File: config.mk
export PLATFORM = asap7
export DESIGN_NAME = poly_note_player
export DESIGN_NICKNAME = d
export VERILOG_FILES = /design/src/rtl/poly_note_player_pkg.sv /design/src/rtl/poly_note_player_voice_timer.sv /design/src/rtl/poly_note_player.sv
export SDC_FILE = /design/constraint.sdc
export NUM_CORES = 1
export LEC_CHECK = 0
export BUFFER_PORTS_ARGS = -buffer_cell BUFx2_ASAP7_75t_R
export CELL_PAD_IN_SITES_DETAIL_PLACEMENT = 0
export CELL_PAD_IN_SITES_GLOBAL_PLACEMENT = 1
export CORE_MARGIN = 0.75
export CORE_UTILIZATION = 25
export CORNER = BC
export DETAILED_ROUTE_END_ITERATION = 8
export GPL_TIMING_DRIVEN = 0
export PLACE_DENSITY = 0.59
export SLEW_MARGIN = 20
export SYNTH_ARGS = -nofsm -noshare
export SYNTH_HDL_FRONTEND = slang
export SYNTH_SLANG_ARGS = --single-unit
File: constraint.sdc
# times in ps, capacitances in fF
create_clock -name clk -period 175 [get_ports clk]
set_input_delay 35 -clock clk [delete_from_list [all_inputs] [get_ports clk]]
set_output_delay 35 -clock clk [all_outputs]
set_load 3 [all_outputs]
File: src/rtl/poly_note_player_pkg.sv
// Shared definitions for the three-voice note player: default widths,
// the rest note code and the per-voice FSM state encoding.
package poly_note_player_pkg;

  localparam int NOTE_W_DEFAULT = 6;
  localparam int DUR_W_DEFAULT  = 6;
  localparam int NUM_VOICES     = 3;

  // Note code 0 is a rest: timed like any note, but silent downstream.
  localparam int REST_NOTE = 0;

  typedef enum logic {
    IDLE    = 1'b0,
    PLAYING = 1'b1
  } voice_state_e;

endpackage

File: src/rtl/poly_note_player_voice_timer.sv
// One voice of the note player: latches note/duration on new_note, counts
// qualifying beats (beat && play) down, and flags note_done on expiry.
// NOTE_PLAYER_DONE_HOLD_EN: when defined, note_done is held high from expiry
// until the next new_note for this voice instead of being a 1-cycle pulse.
module voice_timer
  import poly_note_player_pkg::*;
#(
  parameter int NOTE_W = NOTE_W_DEFAULT,
  parameter int DUR_W  = DUR_W_DEFAULT
) (
  input  logic              clk,
  input  logic              reset,
  input  logic              play,
  input  logic              beat,
  input  logic              new_note,
  input  logic [NOTE_W-1:0] note,
  input  logic [DUR_W-1:0]  duration,
  output logic              note_done,
  output logic              active,
  output logic [NOTE_W-1:0] cur_note
);

  voice_state_e      state, state_nxt;
  logic [NOTE_W-1:0] note_q, note_nxt;
  logic [DUR_W-1:0]  remaining, remaining_nxt;
  logic              done_q, done_nxt;

  // Next-state: a load always wins over a beat or an expiry in the same cycle,
  // so a preempted or colliding note never produces a done.
  always_comb begin
    state_nxt     = state;
    note_nxt      = note_q;
    remaining_nxt = remaining;
`ifdef NOTE_PLAYER_DONE_HOLD_EN
    done_nxt      = done_q;
`else
    done_nxt      = 1'b0;
`endif
    if (new_note) begin
      note_nxt      = note;
      remaining_nxt = duration;
      if (duration == '0) begin
        // Zero-length note completes immediately without ever going active.
        state_nxt = IDLE;
        done_nxt  = 1'b1;
      end else begin
        state_nxt = PLAYING;
        done_nxt  = 1'b0;
      end
    end else if (state == PLAYING && play && beat) begin
      if (remaining == DUR_W'(1)) begin
        // Expiry is caught at 1, so the counter never wraps below zero.
        state_nxt     = IDLE;
        remaining_nxt = '0;
        note_nxt      = NOTE_W'(REST_NOTE);
        done_nxt      = 1'b1;
      end else begin
        remaining_nxt = remaining - DUR_W'(1);
      end
    end
  end

  // State register; reset aborts any note in flight with no done.
  always_ff @(posedge clk or posedge reset) begin
    if (reset) begin
      state     <= IDLE;
      note_q    <= '0;
      remaining <= '0;
      done_q    <= 1'b0;
    end else begin
      state     <= state_nxt;
      note_q    <= note_nxt;
      remaining <= remaining_nxt;
      done_q    <= done_nxt;
    end
  end

  assign active    = (state == PLAYING);
  assign cur_note  = active ? note_q : NOTE_W'(REST_NOTE);
  assign note_done = done_q;

endmodule

File: src/rtl/poly_note_player.sv
// Three-voice note player: times each voice's note against the beat strobe
// and returns per-voice done indications to the song reader.
// NOTE_PLAYER_DONE_HOLD_EN: level-held note_done (see voice_timer).
module poly_note_player
  import poly_note_player_pkg::*;
#(
  parameter int NOTE_W = NOTE_W_DEFAULT,
  parameter int DUR_W  = DUR_W_DEFAULT
) (
  input  logic              clk,
  input  logic              reset,
  input  logic              play,
  input  logic              beat,
  input  logic [NOTE_W-1:0] note_one,
  input  logic [NOTE_W-1:0] note_two,
  input  logic [NOTE_W-1:0] note_three,
  input  logic [DUR_W-1:0]  duration_one,
  input  logic [DUR_W-1:0]  duration_two,
  input  logic [DUR_W-1:0]  duration_three,
  input  logic              new_note_one,
  input  logic              new_note_two,
  input  logic              new_note_three,
  output logic              note_one_done,
  output logic              note_two_done,
  output logic              note_three_done,
  output logic [NOTE_W-1:0] cur_note_one,
  output logic [NOTE_W-1:0] cur_note_two,
  output logic [NOTE_W-1:0] cur_note_three,
  output logic              active_one,
  output logic              active_two,
  output logic              active_three,
  output logic              all_idle
);

  logic [NUM_VOICES-1:0][NOTE_W-1:0] note_v, cur_note_v;
  logic [NUM_VOICES-1:0][DUR_W-1:0]  dur_v;
  logic [NUM_VOICES-1:0]             new_v, done_v, active_v;

  assign note_v = {note_three, note_two, note_one};
  assign dur_v  = {duration_three, duration_two, duration_one};
  assign new_v  = {new_note_three, new_note_two, new_note_one};

  for (genvar v = 0; v < NUM_VOICES; v++) begin : g_voice
    voice_timer #(
      .NOTE_W (NOTE_W),
      .DUR_W  (DUR_W)
    ) u_voice (
      .clk       (clk),
      .reset     (reset),
      .play      (play),
      .beat      (beat),
      .new_note  (new_v[v]),
      .note      (note_v[v]),
      .duration  (dur_v[v]),
      .note_done (done_v[v]),
      .active    (active_v[v]),
      .cur_note  (cur_note_v[v])
    );
  end

  assign note_one_done   = done_v[0];
  assign note_two_done   = done_v[1];
  assign note_three_done = done_v[2];
  assign cur_note_one    = cur_note_v[0];
  assign cur_note_two    = cur_note_v[1];
  assign cur_note_three  = cur_note_v[2];
  assign active_one      = active_v[0];
  assign active_two      = active_v[1];
  assign active_three    = active_v[2];
  assign all_idle        = ~|active_v;

endmodule
# Word level (Yosys, flattened, before mapping)
# Index checks and enable logic that the tools add are counted.
# Widths: inputs -> output; s select.
totals:
  output_inout_bits: 25
  elab_cells: 83
  in_bits: 43
  register_bits: 42
op_classes:
  reduce_logical: 20
  n_eq_ne: 3
  addsub: 3
  mux: 45
op_table:
  columns: ["cell", "n"]
  rows:
  - ["$mux 6", 21]
  - ["$mux 1", 24]
  - ["$eq 6x1->1 const B", 3]
  - ["$logic_not 6->1", 3]
  - ["$sub 6x1->6 const B", 3]
  - ["$reduce_bool 2->1", 6]
  - ["$logic_and 1x1->1", 6]
  - ["$reduce_and 2->1", 3]
  - ["$reduce_or 3->1", 1]
  - ["$logic_not 1->1", 1]

# Logic depth before layout (Yosys ltp)
logic_depth:
  depth_word: 4
  mapped_depth: 5

# By module
# Synthesis repeated with hierarchy kept, for this count alone.
unflattened:
  hier_cells: 241
  hier_area_um2: 36.508
modules_own_cells:
  columns: ["mod", "area_per_inst_um2", "instances", "cells_each"]
  rows:
  - ["voice_timer", 12.072, 3, 80]
  - ["poly_note_player", 0.292, 1, 1]

# Least setup slack after synthesis
# OpenSTA, ideal clock, no wires.
synth_timing:
  path_type: "register to register"
  startpoint: "register g_voice[1].u_voice.remaining[1]"
  endpoint: "register g_voice[1].u_voice.note_q[0]"
  t_arrival_ps: 149.4
  setup_ps: 5.3
  synth_period_minus_slack_ps: 154.7
  n_path_buf: 0
  required_ps: 169.7
  path_stages_with_launch: 5
  path_slack_ps: 20.3
  path_cell_list: "DFFASRHQNx1 AND3x4 NAND2x1 OR5x2 AO22x2"
synth_via:
  elab_chain_cells: 3
synth_rtl:
  columns: ["element", "line", "rtl"]
  rows:
  - ["from (decl)", "poly_note_player_voice_timer.sv:25", "logic [DUR_W-1:0] remaining, remaining_nxt;"]
  - ["from (signal assigned)", "poly_note_player_voice_timer.sv:73", "remaining <= remaining_nxt;"]
  - ["$eq 6x1->1", "poly_note_player_voice_timer.sv:51", "if (remaining == DUR_W'(1)) begin"]
  - ["$reduce_bool 2->1 (no source line)", null, null]
  - ["$reduce_and 2->1 (no source line)", null, null]
  - ["to (signal assigned)", "poly_note_player_voice_timer.sv:72", "note_q <= note_nxt;"]
  - ["to (decl)", "poly_note_player_voice_timer.sv:24", "logic [NOTE_W-1:0] note_q, note_nxt;"]
# No other way between the ends.
# A chain may end at the register's enable or synchronous reset.

# Worst setup path in the final report
layout_timing:
  startpoint: "register g_voice[1].u_voice.state"
  endpoint: "output all_idle"
layout_via:
  elab_chain_cells: 2
layout_rtl:
  columns: ["element", "line", "rtl"]
  rows:
  - ["from (decl)", "poly_note_player_voice_timer.sv:23", "voice_state_e state, state_nxt;"]
  - ["from (signal assigned)", "poly_note_player_voice_timer.sv:71", "state <= state_nxt;"]
  - ["$reduce_or 3->1", "poly_note_player.sv:70", "assign all_idle = ~|active_v;"]
  - ["$logic_not 1->1", "poly_note_player.sv:70", null]
  - ["to (decl)", "poly_note_player.sv:32", "output logic all_idle"]
# No other way between the ends.

==> results by group <==
Run status
  • Run status: complete, but fails checks
  • Failing checks: negative setup slack

Critical path
  • CP Max Fanout: 5
  • WP data arrival: 145 ps
  • CP startpoint: g_voice[1].u_voice.active
  • R2r startpoint: g_voice[1].u_voice.remaining[1]
  • Crit. End Element: primary output
  • Setup CP Type: reg -> out
  • Critical Path RT: 140 ps
  • Startpoint type of the worst setup path: flip-flop

Detailed routing
  • Wire length on M2: 293 um
  • Top Layer Used: M5
  • First-iteration detailed-routing DRC count: 49
  • M3 Routed Length: 358 um
  • Via Count: 2527
  • DRT antenna net count: 0
  • DR WL M4: 37 um
  • Drc violations: 0
  • Total Routed Length: 728 um
  • Pre-antenna DRT Iters: 2
  • Routed vias/inst: 5.809
  • Avg WL per Cell: 1.674 um

Power
  • Leak Pwr: 21.37 nW
  • Total Power: 782.9 uW
  • Pwr per Cell Area: 17370 nW/um^2
  • VDD IR-drop max: 4637 uV

STA
  • Max-slew violation count: 0
  • Fmax: 5.564 GHz
  • RSZ-0062 raised after global routing: yes
  • Final hold vios: 0
  • Final WS setup: -4.737 ps
  • Clock skew: 2.693 ps
  • Max transition margin: 57.22%
  • Slew of the pin with the lowest slew margin: 136.9 ps
  • # setup viols final: 3
  • Period minus WS final: 179.7 ps
  • Final worst path period share: 102.7%

Hold path
  • HP Start: note_two[4]
  • HP Class: in -> reg

Synth
  • Unique masters post-synth: 25
  • Register area share after synthesis: 46.31%
  • #FFs+latches synth: 42
  • Synth Cell Area: 34.38 um^2
  • Mapped Avg Cell Area: 0.1501 um^2
  • Syn. warnings: 1
  • Mapped Cells: 229

Clock network
  • Num CTS Buffers: 5
  • CTS tree: done
  • CTS root buf: BUFx4
  • Hold buffer count at cts: 0
  • Clk sinks: 42
  • CTS Buffer Depth: 2
  • H-tree depth: 2
  • Clock latency on the worst-skew pair: 42 ps
  • Worst-path clk slew: 19 ps

Placed design
  • Placed Instance Area: 43.58 um^2
  • Post-Place Setup Slack: 8.041 ps
  • Port buffer count: 67
  • Placed wire-length estimate: 542.6 um
  • Final Wtd Congestion: 0.5189

Die
  • Die Span X: 13.23 um
  • DIE AREA: 174.9 um^2
  • Rows: 43
  • Initial Utilization: 25.27%
  • I/O Pins: 68
  • Height of the chip: 13.23 um
  • Core area: 136.0 um^2

Global route
  • Gr ovfl total: 0
  • Gr usage total: 5.287%
  • Global-route wire length before repair: 1187 um
  • Vias in the first global route: 2506
  • Largest net degree at the start of global routing: 43

Cells and area
  • Most common cell after layout, fill and taps aside: BUFx2
  • Fillers: 739
  • Share of post-route cells with drive strength above 1: 39.83%
  • Area delta synth->final: 31.08%
  • Final instance area: 45.07 um^2
  • Sequential Area: 15.92 um^2
  • Final Util: 33.13%
  • Ant diodes: 0
  • Nets@finish: 392
  • Multi-input gate area: 16.85 um^2
  • Commonest non-fill, non-tap cells in the layout: BUFx2, DFFASRHQNx1, TIEHIx1, NOR2x1, AND2x2

Run
  • Max-cap violations: 0
-- worst paths after layout --
kind | cells past startpoint | endpoint | slack [ps]
worst max-delay path | 3 | all_idle | -5
worst min-delay path | 2 | g_voice[1].u_voice.note_q[4] | 3
worst max register to register | 4 | g_voice[1].u_voice.note_q[3] | 11
worst min register to register | 2 | g_voice[2].u_voice.note_q[0] | 51
max in group asynchronous | 2 | g_voice[0].u_voice.note_q[2] | 128
min in group asynchronous | 2 | g_voice[2].u_voice.note_done | 25
-- final cells by class --
cell class	instances	share of cell area [%]
Tap cell	86	5.565
Multi-Input combinational cell	160	37.40
Inverter	15	1.715
Timing Repair Buffer	72	12.16
Tie cell	42	4.076
Sequential cell	42	35.33
Clock buffer	7	1.456
Buffer	11	2.297
-- metal layers --
layer	GRT usage, %	vias up
M1	-	981
M2	11.37	1392
M3	10.65	106
M4	1.650	48
M5	2.276	0
M6	0	0
M7	0	-
-- critical path, cell delays in order (launching register included) --
cell,delay [ps]
DFFASRHQNx1,50
BUFx6f,18
AND3x1,19
BUFx3,15
-- what timing repair did --
item | 4_1_cts | 5_1_grt
cloned | 1 | 0
setup buffers | 4 | 0
endpoints found under the setup margin | 13 | 17
resized for setup | 13 | 6
-- logic make-up after synthesis --
family                    share of synthesized area, %
and+or+nand+nor                                  27.18
AOI/OAI and AO/OA                                14.84
DFF                                              46.31
buffers and inverters                            4.538
xor gates and xnor gates                         6.997
other                                           0.1272
-- cell usage after synthesis --
cell type,instances,share of area (%)
NAND2x1,4,1.0
AO22x1,14,5.3
OR5x2,1,0.38
OR2x2,2,0.51
OR3x1,9,2.3
INVx2,2,0.34
DFFASRHQNx1,42,46
AO22x2,7,3.0
OAI21x1,5,1.7
INVx1,12,1.5
AND2x4,1,0.42
AND3x4,1,0.59
AND5x1,2,0.68
AO21x1,17,4.3
TIEHIx1,1,0.13
AND4x1,12,3.6
AND3x1,8,2.0
XNOR2x2,15,7.0
INVx4,1,0.25
BUFx2,9,1.9
NOR2x1,39,9.9
AND2x2,18,4.6
AOI211x1,1,0.51
BUFx3,2,0.51
OR4x1,4,1.2
-- report_power, final --
| group | internal, mW | switching [mW] |
|---|---|---|
| registers | 0.320 | 0.0358 |
| clock network | 0.0834 | 0.110 |
| logic | 0.124 | 0.110 |
| total | 0.527 | 0.256 |
-- registers in the layout, indices dropped and copies added (netlist names) --
| name | flops |
|---|---|
| g_voice.u_voice.active | 3 |
| g_voice.u_voice.note_done | 3 |
| g_voice.u_voice.note_q | 18 |
| g_voice.u_voice.remaining | 18 |
-- stage by stage --
step	instances	hold slack (ps)	setup TNS, ps
2_1_floorplan	270	37.30	0
3_3_place_gp	423	49.84	0
3_5_place_dp	423	49.89	0
4_1_cts	435	2.601	-19.37
5_1_grt	435	1.383	-38.56
6_report	435	2.988	-11.93
Power figures use the tool's default switching activity.
